--- config.mk ---
export PLATFORM = asap7
export DESIGN_NAME = ex_stage_pipe_reg
export DESIGN_NICKNAME = d
export VERILOG_FILES = /design/src/rtl/ex_stage_pipe_reg_pkg.sv /design/src/rtl/ex_stage_pipe_reg_skid_slot.sv /design/src/rtl/ex_stage_pipe_reg.sv
export SDC_FILE = /design/constraint.sdc
export NUM_CORES = 1
export LEC_CHECK = 0
export BUFFER_PORTS_ARGS = -buffer_cell BUFx2_ASAP7_75t_R
export CORE_ASPECT_RATIO = 0.5
export CORE_MARGIN = 1
export CORE_UTILIZATION = 51
export CORNER = BC
export CTS_CLUSTER_DIAMETER = 25
export DETAILED_ROUTE_END_ITERATION = 7
export HOLD_SLACK_MARGIN = 2.0
export MAX_ROUTING_LAYER = M5
export PLACE_DENSITY = 0.76
export SLEW_MARGIN = 5
export SYNTH_ARGS = -nofsm -noshare
export SYNTH_HDL_FRONTEND = slang
export SYNTH_SLANG_ARGS = --single-unit
--- constraint.sdc ---
# times in ps, capacitances in fF
create_clock -name clk -period 230 [get_ports clk]
set_clock_uncertainty 5 [all_clocks]
set_input_delay 11.5 -clock clk [delete_from_list [all_inputs] [get_ports clk]]
set_output_delay 11.5 -clock clk [all_outputs]
set_load 2 [all_outputs]
--- src/rtl/ex_stage_pipe_reg_pkg.sv ---
// Shared types and helpers for the execute-stage pipeline register.
// Default payload width = uop + imm(32) + rj/rk/rd(15).
package ex_stage_pipe_reg_pkg;

    localparam int WIDTH_UOP     = 81;
    localparam int DEF_PAYLOAD_W = WIDTH_UOP + 32 + 15;
    localparam int MAX_LANES     = 8;

    typedef logic [MAX_LANES-1:0] lane_mask_t;

    // True when any lane older than `lane` raised an exception.
    function automatic logic older_excp(input lane_mask_t excp, input int lane);
        logic r;
        r = 1'b0;
        for (int j = 0; j < MAX_LANES; j++) begin
            if (j < lane) r = r | excp[j];
        end
        return r;
    endfunction

endpackage

--- src/rtl/ex_stage_pipe_reg_skid_slot.sv ---
// Single-entry holding register for one bundle: valid/excp/payload with load and clear.
// Clear zeroes valid and excp but leaves payload (don't-care when empty).
module ex_stage_pipe_reg_skid_slot #(
    parameter int LANES     = 2,
    parameter int PAYLOAD_W = 128
) (
    input  logic                       clk,
    input  logic                       aresetn,
    input  logic                       load_i,
    input  logic                       clear_i,
    input  logic [LANES-1:0]           valid_i,
    input  logic [LANES-1:0]           excp_i,
    input  logic [LANES*PAYLOAD_W-1:0] payload_i,
    output logic [LANES-1:0]           valid_o,
    output logic [LANES-1:0]           excp_o,
    output logic [LANES*PAYLOAD_W-1:0] payload_o
);

    logic [LANES-1:0]           valid_q;
    logic [LANES-1:0]           excp_q;
    logic [LANES*PAYLOAD_W-1:0] payload_q;

    always_ff @(posedge clk) begin
        if (!aresetn) begin
            valid_q   <= '0;
            excp_q    <= '0;
            payload_q <= '0;
        end else if (clear_i) begin
            valid_q <= '0;
            excp_q  <= '0;
        end else if (load_i) begin
            valid_q   <= valid_i;
            excp_q    <= excp_i;
            payload_q <= payload_i;
        end
    end

    assign valid_o   = valid_q;
    assign excp_o    = excp_q;
    assign payload_o = payload_q;

endmodule

--- src/rtl/ex_stage_pipe_reg.sv ---
// Execute sub-stage pipeline register: 1-cycle latency, full throughput, main + skid slot.
// in_ready depends only on skid occupancy, so out_ready never reaches it combinationally.
module ex_stage_pipe_reg
    import ex_stage_pipe_reg_pkg::*;
#(
    parameter int LANES     = 2,
    parameter int PAYLOAD_W = DEF_PAYLOAD_W,
    parameter int CNT_W     = 16
) (
    input  logic                       clk,
    input  logic                       aresetn,
    input  logic                       flush_in,
    output logic                       flush_out,
    input  logic [LANES-1:0]           in_valid,
    input  logic [LANES-1:0]           in_excp,
    input  logic [LANES*PAYLOAD_W-1:0] in_payload,
    output logic                       in_ready,
    output logic [LANES-1:0]           out_valid,
    output logic [LANES-1:0]           out_excp,
    output logic [LANES*PAYLOAD_W-1:0] out_payload,
    input  logic                       out_ready,
    output logic [CNT_W-1:0]           stall_cnt
);

    logic [LANES-1:0]           cap_valid;
    logic [LANES-1:0]           main_valid, main_excp;
    logic [LANES-1:0]           skid_valid, skid_excp;
    logic [LANES*PAYLOAD_W-1:0] main_payload, skid_payload;
    logic [LANES-1:0]           main_valid_d, main_excp_d;
    logic [LANES*PAYLOAD_W-1:0] main_payload_d;

    logic main_occ, skid_full, in_fire, out_fire, main_take;
    logic main_load, main_clear, skid_load, skid_clear;

    logic             flush_q;
    logic [CNT_W-1:0] stall_q, stall_d;

    // Younger lanes behind an excepting lane are squashed before capture.
    always_comb begin
        cap_valid = '0;
        for (int i = 0; i < LANES; i++) begin
            cap_valid[i] = in_valid[i] & ~older_excp(lane_mask_t'(in_excp), i);
        end
    end

    always_comb begin
        main_occ   = |main_valid;
        skid_full  = |skid_valid;
        in_fire    = (|in_valid) & ~skid_full;
        out_fire   = main_occ & out_ready;
        main_take  = ~main_occ | out_fire;

        main_load  = ~flush_in & main_take & (skid_full | in_fire);
        main_clear = flush_in | (main_take & ~skid_full & ~in_fire);
        skid_load  = ~flush_in & in_fire & main_occ & ~out_ready;
        skid_clear = flush_in | (skid_full & main_take);

        main_valid_d   = skid_full ? skid_valid   : cap_valid;
        main_excp_d    = skid_full ? skid_excp    : in_excp;
        main_payload_d = skid_full ? skid_payload : in_payload;
    end

    ex_stage_pipe_reg_skid_slot #(
        .LANES     (LANES),
        .PAYLOAD_W (PAYLOAD_W)
    ) u_main (
        .clk       (clk),
        .aresetn   (aresetn),
        .load_i    (main_load),
        .clear_i   (main_clear),
        .valid_i   (main_valid_d),
        .excp_i    (main_excp_d),
        .payload_i (main_payload_d),
        .valid_o   (main_valid),
        .excp_o    (main_excp),
        .payload_o (main_payload)
    );

    ex_stage_pipe_reg_skid_slot #(
        .LANES     (LANES),
        .PAYLOAD_W (PAYLOAD_W)
    ) u_skid (
        .clk       (clk),
        .aresetn   (aresetn),
        .load_i    (skid_load),
        .clear_i   (skid_clear),
        .valid_i   (cap_valid),
        .excp_i    (in_excp),
        .payload_i (in_payload),
        .valid_o   (skid_valid),
        .excp_o    (skid_excp),
        .payload_o (skid_payload)
    );

    always_comb begin
        stall_d = stall_q;
        if (main_occ && !out_ready && stall_q != {CNT_W{1'b1}}) begin
            stall_d = stall_q + 1'b1;
        end
    end

    always_ff @(posedge clk) begin
        if (!aresetn) begin
            flush_q <= 1'b0;
            stall_q <= '0;
        end else begin
            flush_q <= flush_in;
            stall_q <= stall_d;
        end
    end

    assign in_ready    = ~skid_full;
    assign out_valid   = main_valid;
    assign out_excp    = main_excp;
    assign out_payload = main_payload;
    assign flush_out   = flush_q;
    assign stall_cnt   = stall_q;

endmodule

* Word level (Yosys, flattened, before mapping)
Index checks and enable logic that the tools add are counted.
W data, S select, Z words.
** Storage, ports and cells
- Latch bits :: 0
- Bits in read-only memories :: 0
- Memories kept :: 0
- Bits in registers :: 537
- Output and inout port bits :: 278
- Bits in writable memories :: 0
- Bits of input ports :: 264
** Operators by class
- Bitwise operators :: 24
- Div/mod/pow operators :: 0
- Add/sub/neg operators :: 1
- Shift operators :: 0
- Equality and inequality tests :: 1
- Muxes and demuxes :: 3
- Multiply operators :: 0
- $lt $le $gt $ge :: 0
- Reductions and logical operators :: 10
** Operators with widths (number)
- $mux W256 :: 1
- $add A16 B1 Y16 const B :: 1
- $ne A16 B16 Y1 const B :: 1
- $and A1 B1 Y1 :: 11
- $reduce_or A2 Y1 :: 5
- $not A1 Y1 :: 9
- $mux W2 :: 2
- $or A1 B1 Y1 :: 4
- $reduce_and A2 Y1 :: 2
- $logic_and A1 B1 Y1 :: 2
- $logic_not A1 Y1 :: 1

* Logic depth before layout (Yosys ltp)
Gate-level depths: netlist of run 1.
- Depth after elaboration :: 8
- Mapped depth :: 9

* Hierarchy
Synthesis of run 1 repeated with hierarchy kept, for this count alone.
** Unflattened totals
- Cell total of the unflattened synthesis :: 3000
- Area total of the unflattened synthesis :: 368.714 um2
** By module, submodules not included
- ex_stage_pipe_reg_skid_slot :: area each 153.090 um2, sequential area each 75.816 um2, instances 2, cells each 1158
- ex_stage_pipe_reg :: area each 62.534 um2, sequential area each 4.957 um2, instances 1, cells each 684

* Least setup slack after synthesis of run 1
Ideal clock, no wire load.
- Path kind :: flip-flop to flip-flop
- From :: reg u_main.valid_q[1] (netlist: u_main.valid_o[1])
- To :: reg u_skid.payload_q[100] (netlist: u_skid.payload_o[100])
- Required time :: 209.8 ps
- Period minus slack after synthesis :: 223.3 ps
- Buffers on the path :: 3
- Slack :: 6.7 ps
- Cell stages (with the launch flop) :: 9
- Setup time :: 15.2 ps
- Arrival :: 203.1 ps
- Path through :: DFFHQNx1 -> AO21x2 -> OR4x1 -> OR2x2 -> BUFx3 -> BUFx4f -> BUFx3 -> NAND2x1 -> OA211x2
** Between the ends
- Cells in the longest elaborated chain, start to end :: 7
** RTL lines
- start: declaration :: line ex_stage_pipe_reg_skid_slot.sv:19 : logic [LANES-1:0] valid_q;
- start signal: assignment :: line ex_stage_pipe_reg_skid_slot.sv:32 : valid_q <= valid_i;
- $reduce_or A2 Y1 (*) :: line ex_stage_pipe_reg.sv:47 : main_occ = |main_valid;
- $and A1 B1 Y1 or $not A1 Y1 (tied branches) :: line ex_stage_pipe_reg.sv:50, ex_stage_pipe_reg.sv:51
- $or A1 B1 Y1 :: line ex_stage_pipe_reg.sv:51 : main_take = ~main_occ | out_fire;
- $and A1 B1 Y1 :: line ex_stage_pipe_reg.sv:56 : skid_clear = flush_in | (skid_full & main_take);
- $or A1 B1 Y1 :: line ex_stage_pipe_reg.sv:56
- $not A1 Y1 (no line)
- $reduce_and A2 Y1 (no line) (*)
- end signal: assignment :: line ex_stage_pipe_reg_skid_slot.sv:34 : payload_q <= payload_i;
- end: declaration :: line ex_stage_pipe_reg_skid_slot.sv:21 : logic [LANES*PAYLOAD_W-1:0] payload_q;
Every way passes the cells marked *; elsewhere a longest branch is shown, timed or not.
A chain may end at the register's enable or synchronous reset.

* Final worst setup path of run 1
- From :: reg u_main.valid_q[0] (netlist: u_main.valid_o[0])
- To :: reg u_skid.payload_q[193] (netlist: u_skid.payload_o[193])
The elaborated chain is that of the path after synthesis.

==> results of run 1 <==
[worst max-delay path, delay by kind of cell (launching register included)]
kind / cells / cell delay [ps]
and+or+nand+nor: 3 / 87
AOI/OAI and AO/OA: 2 / 45
DFF: 1 / 39
buffers and inverters: 2 / 36
[power by group]
part           total [W]  internal (W)  switching (W)
logic            0.00175       0.00101       0.000743
clock network    0.00258       0.00125        0.00132
registers        0.00392       0.00376       0.000159
total            0.00824       0.00602        0.00222
[cells by family after synthesis]
family | after synthesis | synth area share, %
AND/OR/NAND/NOR | 832 | 21.0
XOR/XNOR | 5 | 0.231
flip-flops | 537 | 45.0
buffers and inverters | 516 | 9.43
AO/OA/AOI/OAI | 792 | 24.4
[through the flow]
step | setup slack, ps | cell area, um2
after floorplan | 6.73 | 348
after global placement | 2.13 | 384
after detailed placement | 2.29 | 384
final | -61.2 | 501
after CTS | 4.09 | 444
after global routing | -18.1 | 501
[cell type report]
class | instances | area, um2 | share of cell area (%)
inverters | 282 | 12.3 | 2.46
repair buffers | 1986 | 156 | 31.1
multi-input cells | 1630 | 160 | 31.9
clock inverters | 10 | 1.27 | 0.253
flip-flops and latches | 537 | 157 | 31.3
clock buffers | 35 | 9.86 | 1.97
well taps | 171 | 4.99 | 0.996
[Yosys cell counts]
master    count  area, um2
OA21x2        4      0.408
INVx1       282       12.3
OR5x1         2      0.233
BUFx6f       24       3.50
AND4x1        1      0.102
BUFx3        55       4.81
NAND2x1     524       45.8
OR3x1        10      0.875
AOI21x1       1      0.117
BUFx4f        2      0.233
OR2x2         2      0.175
OR4x1         5      0.510
OR3x2         1      0.102
OAI21x1       6      0.700
AO21x2        1      0.102
XNOR2x2       5      0.802
NOR2x1      264       23.1
AND3x1       12       1.05
OA211x2     519       60.5
AND2x2       11      0.962
AO21x1      261       22.8
BUFx12f       4       1.05
DFFHQNx1    537        157
BUFx2       149       10.9
[state kept, by name, summed over array words and instances, names as in the netlist]
name	flops
flush_out	1
u_skid.payload_o	256
u_skid.excp_o	2
u_main.payload_o	256
u_main.valid_o	2
u_skid.valid_o	2
u_main.excp_o	2
stall_cnt	16
[layer usage]
layer | up-vias | track usage, %
M7 | - | -
M6 | 0 | -
M5 | 0 | 4.79
M4 | 784 | 1.87
M3 | 2646 | 27.8
M2 | 17300 | 23.2
M1 | 12500 | -
[worst max-delay path by stage]
stage / end / slack [ps] / depth (start not counted)
floorplan: u_skid.payload_o[100]$_SDFFE_PN0P_ / 7 / 8
global placement: u_main.payload_o[13]$_SDFFE_PN0P_ / 2 / 7
detailed placement: u_main.payload_o[11]$_SDFFE_PN0P_ / 2 / 7
CTS: in_ready / 4 / 4
global route: u_skid.payload_o[169]$_SDFFE_PN0P_ / -18 / 8
finish: u_skid.payload_o[193]$_SDFFE_PN0P_ / -61 / 7
[what timing repair did]
item / in CTS / in global routing
pin swaps: 0 / 10
hold buffers: 661 / 652
endpoints found under the setup margin: 1 / 215
setup buffers: 0 / 15
endpoints found under the hold margin: 537 / 483
gates cloned: 2 / 23
gates resized for setup: 8 / 87
==> out/metrics.yaml, run 1 <==
status:
  outcome: "finished with violations"
  violations: "setup timing"
sta:
  timing.fmax_ghz: 3.43
  slew_headroom_pct: 31.7
  setup_viol: 176
  min_period_ps: 291
  fin_setup_tns_ps: -1771
  tightest_slew_ps: 218
  final_max_slew_viol_count: 0
  layout_setup_ws_ps: -61.2
  timing.hold.ws_ps: 6.93
  fin_crit_sh_pct: 127
  hold_viol: 0
  rsz0062_at_grt: "true"
setup_path:
  rr_startpoint: "u_main.valid_o[0]$_SDFFE_PP0P_"
  arrival_ps: 352
  cp-start-kind: "flip-flop"
  path_class: "flip-flop to flip-flop"
  worst-path-max-fanout: 78
  cpPeakStageDelay_ps: 39
  end_kind: "flip-flop"
  cp_cell_sequence: "AO21x2 -> OR4x1 -> OR2x6 -> BUFx24 -> NAND2x1 -> OA211x2 -> BUFx2"
  required_ps: 291
  r2r-end: "u_skid.payload_o[193]$_SDFFE_PN0P_"
  r2r_cells: 7
  rrSetupSlack_ps: -61
  crit_start: "u_main.valid_o[0]$_SDFFE_PP0P_"
  slowest_stage: "DFFHQNx1"
min_path:
  worstHoldPathType: "input pin to flip-flop"
  min_path_cells: 7
  min_to: "u_skid.payload_o[70]$_SDFFE_PN0P_"
  hp-start: "in_payload[70]"
detailed_routing:
  highest_layer: "M5"
  postRouteWirelength_mm: 10.8
  vias: 33200
  first_pass_iters: 5
  wl_m2_mm: 3.09
  avgRoutedWirePerCell_um: 2.32
  via_per_inst: 7.13
  drt-initial-drc-count: 843
  wl_m4_um: 841
  drc: 0
  dr_wl_m3_mm: 5.97
  ant_nets: 0
synth:
  ys_types: 24
  ys_ff_latch: 537
  ys_warn_count: 1
  synthCells: 2682
  synth_fp_nets: 2946
  mappedNetlistArea_um2: 348
  synth-seq-area-share_pct: 45.0
  synth_area_per_cell_um2: 0.130
finish:
  nFillCells: 2434
  utilization_pct: 73.9
  layout_commonest_cell: "BUFx2"
  drive_gt1_share_pct: 57.9
  fin_cells: 4651
  fin_nets: 4726
  mostFrequentLayoutCells: "1853 x BUFx2, 537 x DFFHQNx1, 519 x OA211x2"
  syn_to_final_growth_pct: 44.0
  num_antenna_cells: 0
clock_tree:
  cts_root_buf: "BUFx8"
  numCtsBuffers: 25
  htreeDepth: 1
  clk_pin_slew_ps: 26
  cts_max_path_buffers: 3
  cts_tree: "done"
  clk_latency_ps: 75
  cts_sinks: 537
die:
  initial_core_util_pct: 51.4
  rows: 68
  coreArea_um2: 677
  die-area_um2: 797
  fp.dieW_um: 38.9
  dieHeight_um: 20.5
  num_io_pins: 542
placement:
  gp_congestion: 0.615
  dp_hpwl_mm: 5.39
  port-buffer-count: 541
  place_inst: 3253
flow_run:
  maxCapViolations: 0
global_routing:
  grt_pass1_wl_mm: 12.8
  grt.total_usage_pct: 15.5
  grt_pass1_vias: 26700
  grt_overflow_total: 0
  grt_max_degree: 123
power:
  vdd_drop_max_mv: 8.88
  finalPower_w: 0.00824
  power_density_nw_per_um2: 16500
  p_leak_nw: 314
Power figures use the tool's default switching activity.
==> inputs of run 2 (changes only) <==
- CORE_UTILIZATION: 51 -> 52
- CTS_BUF_LIST: unset -> BUFx8_ASAP7_75t_R
- PLACE_DENSITY: 0.76 -> 0.77
==> out/metrics.yaml, run 2 (synthesis results as in run 1) <==
setup_path:
  rrSetupSlack_ps: -7  # +55 ps
  r2r-end: "u_skid.payload_o[69]$_SDFFE_PN0P_"
  path_class: "flip-flop to flip-flop"
  r2r_cells: 10  # +3
  arrival_ps: 289  # -63 ps
  rr_startpoint: "u_skid.valid_o[0]$_SDFFE_PP0P_"
  end_kind: "flip-flop"
  cp-start-kind: "flip-flop"
  worst-path-max-fanout: 22  # -72%
  required_ps: 283  # -9 ps
global_routing:
  grt_max_degree: 75  # -39%
  grt_overflow_total: 0  # unchanged
  grt.total_usage_pct: 16.1  # +0.56 points
  grt_pass1_vias: 27300  # +2.4%
  grt_pass1_wl_mm: 13.0  # +2.0%
min_path:
  hp-start: "aresetn"
  worstHoldPathType: "input pin to flip-flop"
  min_to: "u_main.payload_o[16]$_SDFFE_PN0P_"
  min_path_cells: 4  # -3
power:
  power_density_nw_per_um2: 17100  # +4.1%
  p_leak_nw: 305  # -3.0%
  seq_power_share_pct: 47.5  # about the same
  p_sw_share_pct: 25.7  # -1.3 points
  clockPowerShare_pct: 33.3  # +2.1 points
  internal_power_w: 0.00615  # +2.1%
  p_switching_w: 0.00213  # -4.3%
  combPwrFrac_pct: 19.2  # -2.1 points
  vdd_drop_max_mv: 6.93  # -22%
detailed_routing:
  via_per_inst: 7.06  # -1.1%
  vias: 31300  # -5.6%
  avgRoutedWirePerCell_um: 2.22  # -4.2%
  postRouteWirelength_mm: 9.85  # -8.6%
  first_pass_iters: 4  # -1
  drt-initial-drc-count: 676  # -20%
  drc: 0  # unchanged
  ant_nets: 0  # unchanged
die:
  coreArea_um2: 660  # -2.5%
  initial_core_util_pct: 52.7  # +1.3 points
  rows: 67  # -1.5%
  dieHeight_um: 20.3  # -0.87%
  fp.dieW_um: 38.6  # -0.92%
  num_io_pins: 542  # unchanged
  die-area_um2: 783  # -1.8%
clock_tree:
  cts_sinks: 537  # unchanged
  htreeDepth: 2  # +1
  clk_pin_slew_ps: 14  # -11 ps
  clk_latency_ps: 67  # -8 ps
  cts_root_buf: "BUFx8"
  numCtsBuffers: 55  # +120%
  cts_tree: "done"
  cts_max_path_buffers: 3  # unchanged
sta:
  hold_viol: 0  # unchanged
  slew_headroom_pct: 52.2  # +20 points
  setup_viol: 103  # -41%
  min_period_ps: 237  # -54.6 ps
  rsz0062_at_grt: "true"
  timing.fmax_ghz: 4.23  # +23%
  final_max_slew_viol_count: 0  # unchanged
  fin_crit_sh_pct: 103  # -24 points
  layout_setup_ws_ps: -6.57  # +54.6 ps
  tightest_slew_ps: 153  # -65.4 ps
  timing.hold.ws_ps: 0.536  # -6.39 ps
finish:
  mostFrequentLayoutCells: "1583 x BUFx2, 537 x DFFHQNx1, 519 x OA211x2"
  syn_to_final_growth_pct: 38.9
  final_cell_area_um2: 483  # -3.5%
  layout_commonest_cell: "BUFx2"
  drive_gt1_share_pct: 55.3  # -2.6 points
  nFillCells: 2501  # +2.8%
  num_antenna_cells: 0  # unchanged
  regArea_um2: 157  # unchanged
  multi_input_area_um2: 160  # +0.11%
  fin_nets: 4489  # -5.0%
placement:
  gp_congestion: 0.630  # +2.5%
  dpl_cell_area_um2: 385  # about the same
  dp_hpwl_mm: 5.39  # about the same
  port-buffer-count: 541  # unchanged
status:
  violations: "setup timing"
  outcome: "finished with violations"
flow_run:
  maxCapViolations: 0  # unchanged
## run 2: changes by cell type in the layout (fill, tap and decap cells not counted), moves of 6 or more
cell     before   now
BUFx2      1853  1583
BUFx8         6    77
INVx1       282   306
BUFx16f      25     4
BUFx3        40    60
NAND2x1     513   503
NAND2x2      11    21
BUFx4f       16     7
BUFx12f      23    16
NOR2x1      257   264
NOR2x2        7     0
BUFx4         8     2
## run 2: how the worst max path moves through the flow
stage / from / endpoint / slack [ps] / cells after the start
final: u_skid.valid_o[0]$_SDFFE_PP0P_ / u_skid.payload_o[69]$_SDFFE_PN0P_ / -7 / 10
after global routing: u_skid.valid_o[0]$_SDFFE_PP0P_ / u_skid.payload_o[241]$_SDFFE_PN0P_ / -14 / 8
after CTS: u_skid.valid_o[1]$_SDFFE_PP0P_ / in_ready / 1 / 4
after detailed placement: u_skid.valid_o[1]$_SDFFE_PP0P_ / u_main.payload_o[98]$_SDFFE_PN0P_ / -0.8 / 7
after global placement: u_skid.valid_o[1]$_SDFFE_PP0P_ / u_main.payload_o[119]$_SDFFE_PN0P_ / 0.1 / 7
after floorplan: u_main.valid_o[1]$_SDFFE_PP0P_ / u_skid.payload_o[100]$_SDFFE_PN0P_ / 7 / 8
## run 2: what timing repair did
item / in CTS / in global routing
setup buffers: 0 / 22
pin swaps: 0 / 17
gates resized for setup: 4 / 62
hold buffers: 672 / 382
setup endpoints to repair: 1 / 272
cloned: 2 / 10
endpoints found under the hold margin: 525 / 522
## run 2: layout make-up
type                    instances  share of cell area (%)
multi-input cells            1630                    33.1
clock inverters                26                   0.242
inverters                     282                    2.56
clock buffers                  74                    2.68
repair buffers               1719                    27.9
well taps                     168                    1.01
flip-flops and latches        537                    32.4
## run 2: power by group through the flow
stage	combinational, W	clock (W)	sequential (W)
after CTS	0.00138	0.00273	0.00392
final	0.00159	0.00275	0.00393
after global routing	0.00164	0.00286	0.00394
after global placement	0.00115	0	0.00403
after floorplan	0.000784	0	0.00401
after detailed placement	0.00115	0	0.00403
## run 2: stage by stage
step           setup TNS [ps]  total power, W  setup slack [ps]  util [%]  instances
6_report                 -196         0.00827             -6.57      73.1       4436
5_1_grt                 -1293         0.00844             -14.3      73.1       4436
4_1_cts                     0         0.00803              1.24      67.9       4026
3_5_place_dp            -3.01         0.00518            -0.840      58.2       3252
3_3_place_gp                0         0.00517             0.106      58.2       3252
2_1_floorplan               0         0.00479              6.73         -       2682
## run 2: layer usage
metal / routed length (um) / track usage (%)
M2: 2900 / 23.4
M3: 5420 / 28.5
M4: 746 / 2.39
M5: 776 / 5.51
M6: 0 / -
M7: 0 / -
## run 2: worst max-delay path, cell delays in order (launching register included)
cell and delay [ps]:
DFFHQNx1 41, BUFx3 17, INVx2 5, OR4x1 31, OR2x6 27, BUFx12f 16, BUFx12f 15, BUFx12f 16
NAND2x2 10, OA211x2 20, BUFx3 12
==> inputs of run 3 (changes only) <==
- SKIP_CTS_REPAIR_TIMING: unset -> 1
- SYNTH_HIERARCHICAL: unset -> 1
- SYNTH_MINIMUM_KEEP_SIZE: unset -> 0
==> out/metrics.yaml, run 3 <==
clock_tree:
  cts_root_buf: "BUFx8"
  cts_sinks: 537  # unchanged
  cts_max_path_buffers: 3  # unchanged
  clk_pin_slew_ps: 13  # about the same
  cts_tree: "done"
  htreeDepth: 2  # unchanged
  clk_latency_ps: 70  # +3 ps
  numCtsBuffers: 56  # +1.8%
detailed_routing:
  drc: 0  # unchanged
  wl_m4_mm: 1.19  # +60%
  avgRoutedWirePerCell_um: 2.45  # +11%
  postRouteWirelength_mm: 11.0  # +11%
  first_pass_iters: 4  # unchanged
  dr_wl_m3_mm: 5.73  # +5.7%
  drt-initial-drc-count: 931  # +38%
  vias: 33800  # +8.0%
  via_per_inst: 7.55  # +7.1%
  ant_nets: 0  # unchanged
  wl_m2_mm: 3.36  # +16%
synth:
  synth_compound_area_share_pct: 23.0  # -1.3 points
  yosysMostFrequentCell: "INVx1"
  synth-simple-area-share_pct: 19.8  # -1.1 points
  synth_top_cell_area_share_pct: 42.5  # -2.6 points
  ys_ff_latch: 537  # unchanged
  synth.top_cells.by_count: "547 x INVx1, 537 x DFFHQNx1, 522 x OA211x2, 512 x OR3x1, 267 x AND2x2"
  synthAdderAreaFrac_pct: 0  # unchanged
  synth-seq-area-share_pct: 42.5  # -2.6 points
  synthTopCellsByArea: "DFFHQNx1 42%, OA211x2 17%, OR3x1 12%"
  ys_types: 34  # +42%
  synth_area_per_cell_um2: 0.123  # -5.2%
  ys_warn_count: 34  # +33
  synth_fp_nets: 3264  # +11%
  synthXorXnorAreaFrac_pct: 0.225  # -0.0052 points
  async_reset_ff_share_pct: 0  # unchanged
  synth_comb_area_leader: "compound AO/OA/AOI/OAI gates"
  synth_area_leader_cell: "DFFHQNx1"
  synthCells: 3000  # +12%
  ys.flop_type: "DFFHQNx1"
  mappedNetlistArea_um2: 369  # +6.0%
sta:
  timing.hold.ws_ps: -3.47  # -4.00 ps
  fin_crit_sh_pct: 107  # +4.2 points
  timing.fmax_ghz: 4.06  # -3.9%
  rsz0062_at_grt: "true"
  fin_setup_tns_ps: -2613  # -2417 ps
  tightest_slew_ps: 156  # +3.13 ps
  layout_setup_ws_ps: -16.2  # -9.65 ps
  hold_viol: 34  # +34
  setup_viol: 444  # +330%
  final_max_slew_viol_count: 0  # unchanged
  min_period_ps: 246  # +9.65 ps
  slew_headroom_pct: 51.2  # -0.98 points
global_routing:
  grt_pass1_wl_mm: 13.9  # +6.8%
  grt_overflow_total: 0  # unchanged
  grt_pass1_vias: 26200  # -3.9%
  grt_max_degree: 78  # +4.0%
  grt.total_usage_pct: 16.8  # +0.67 points
finish:
  fin_nets: 4519  # +0.67%
  utilization_pct: 68.8  # -4.3 points
  mostFrequentLayoutCells: "1285 x BUFx2, 565 x INVx1, 537 x DFFHQNx1"
  num_antenna_cells: 0  # unchanged
  layout_commonest_cell: "BUFx2"
  drive_gt1_share_pct: 55.5  # +0.23 points
  regArea_um2: 157  # unchanged
  multi_input_area_um2: 159  # -0.48%
  syn_to_final_growth_pct: 30.7
  nFillCells: 3000  # +20%
  final_cell_area_um2: 482  # -0.21%
placement:
  gp_congestion: 0.621  # -1.6%
  dpl_cell_area_um2: 403  # +4.7%
  dp_hpwl_mm: 6.45  # +20%
  pre_cts_ws_ps: -13.0  # -12.1 ps
  port-buffer-count: 541  # unchanged
setup_path:
  end_kind: "flip-flop"
  path_class: "flip-flop to flip-flop"
  r2r_cells: 10  # unchanged
  cp-start-kind: "flip-flop"
  arrival_ps: 307  # +18 ps
  required_ps: 291  # +8 ps
  worst-path-max-fanout: 18  # -18%
power:
  internal_power_w: 0.00607  # -1.2%
  clockPowerShare_pct: 34.5  # +1.2 points
  vdd_drop_max_mv: 10.6  # +53%
  seq_power_share_pct: 46.2  # -1.3 points
  combPwrFrac_pct: 19.3  # about the same
  p_switching_w: 0.00208  # -2.3%
  power_density_nw_per_um2: 16900  # -1.3%
  p_sw_share_pct: 25.5  # -0.22 points
  p_leak_nw: 341  # +12%
die:
  initial_core_util_pct: 52.7  # about the same
  fp.dieW_um: 39.7  # +2.8%
  rows: 69  # +3.0%
  die-area_um2: 826  # +5.5%
  dieHeight_um: 20.8  # +2.7%
  coreArea_um2: 700  # +6.0%
  num_io_pins: 542  # unchanged
flow_run:
  maxCapViolations: 0  # unchanged
status:
  violations: "hold timing, setup timing"
  outcome: "finished with violations"
min_path:
  min_path_cells: 5  # +1
  worstHoldPathType: "input pin to flip-flop"
-- run 3: cell types whose count changed in the layout (fill, tap and decap cells not counted), sizes merged, moves of 2 or more --
cell / delta
INV: +276
AND2: +258
BUF: -240
OA211: +3
NAND2: -510
OR3: +502
NOR2: -260
OR2: +2
OAI21: -3
AND3: -2
OR4: +6
-- run 3: cell type report --
class                      instances  area share, %
clock buffer                      74           2.69
clock inverter                    30          0.339
inverter                         552           5.08
multi-input combinational       1627           33.0
sequential                       537           32.5
tap                              173           1.05
timing repair buffer            1479           25.3
timing repair inverter             2         0.0635
-- run 3: worst paths after layout --
kind / slack (ps) / to / start
min: -3 / flush_out$_SDFF_PN0_ / flush_in
max: -16 / u_skid/payload_o[198]$_SDFFE_PN0P_ / u_main/valid_o[1]$_SDFFE_PP0P_
min reg2reg: 34 / stall_cnt[15]$_SDFFE_PN0P_ / stall_cnt[15]$_SDFFE_PN0P_
max reg2reg: -16 / u_skid/payload_o[198]$_SDFFE_PN0P_ / u_main/valid_o[1]$_SDFFE_PP0P_
-- run 3: power by group through the flow --
stage | sequential, W | combinational [W] | clock [W]
after CTS | 0.00377 | 0.00121 | 0.00279
after detailed placement | 0.00387 | 0.00121 | 0
after floorplan | 0.00387 | 0.000913 | 0
after global routing | 0.00377 | 0.00162 | 0.00291
after global placement | 0.00387 | 0.00120 | 0
final | 0.00377 | 0.00157 | 0.00281
-- run 3: per-layer routing --
| layer | vias up | GRT usage, % | part of all wire, % |
|---|---|---|---|
| M1 | 12600 | - | - |
| M2 | 17400 | 27.9 | 31 |
| M3 | 3088 | 27.5 | 52 |
| M4 | 739 | 2.85 | 11 |
| M5 | 0 | 4.33 | 6.4 |
| M6 | 0 | - | 0 |
| M7 | - | - | 0 |
-- run 3: critical path, stage by stage (launching register included) --
cell and delay, ps:
DFFHQNx1 39, INVx1 12, NOR2x1 12, OR2x2 20, OR4x1 31, INVx3 15, BUFx6f 20, INVx6 11
BUFx12f 17, OR3x1 23, OA211x2 26
-- run 3: cell families after synthesis --
group | Yosys count
buffers and inverters | 836
AND/OR/NAND/NOR | 828
AO/OA/AOI/OAI | 794
flip-flops | 537
XOR/XNOR | 5
-- run 3: stage by stage --
step           instances  hold slack (ps)  total power, W
6_report            4474            -3.47         0.00815
5_1_grt             4474            -9.11         0.00830
3_5_place_dp        3584             29.5         0.00508
4_1_cts             3688            -49.3         0.00777
2_1_floorplan       3000             6.69         0.00478
3_3_place_gp        3584             29.2         0.00508
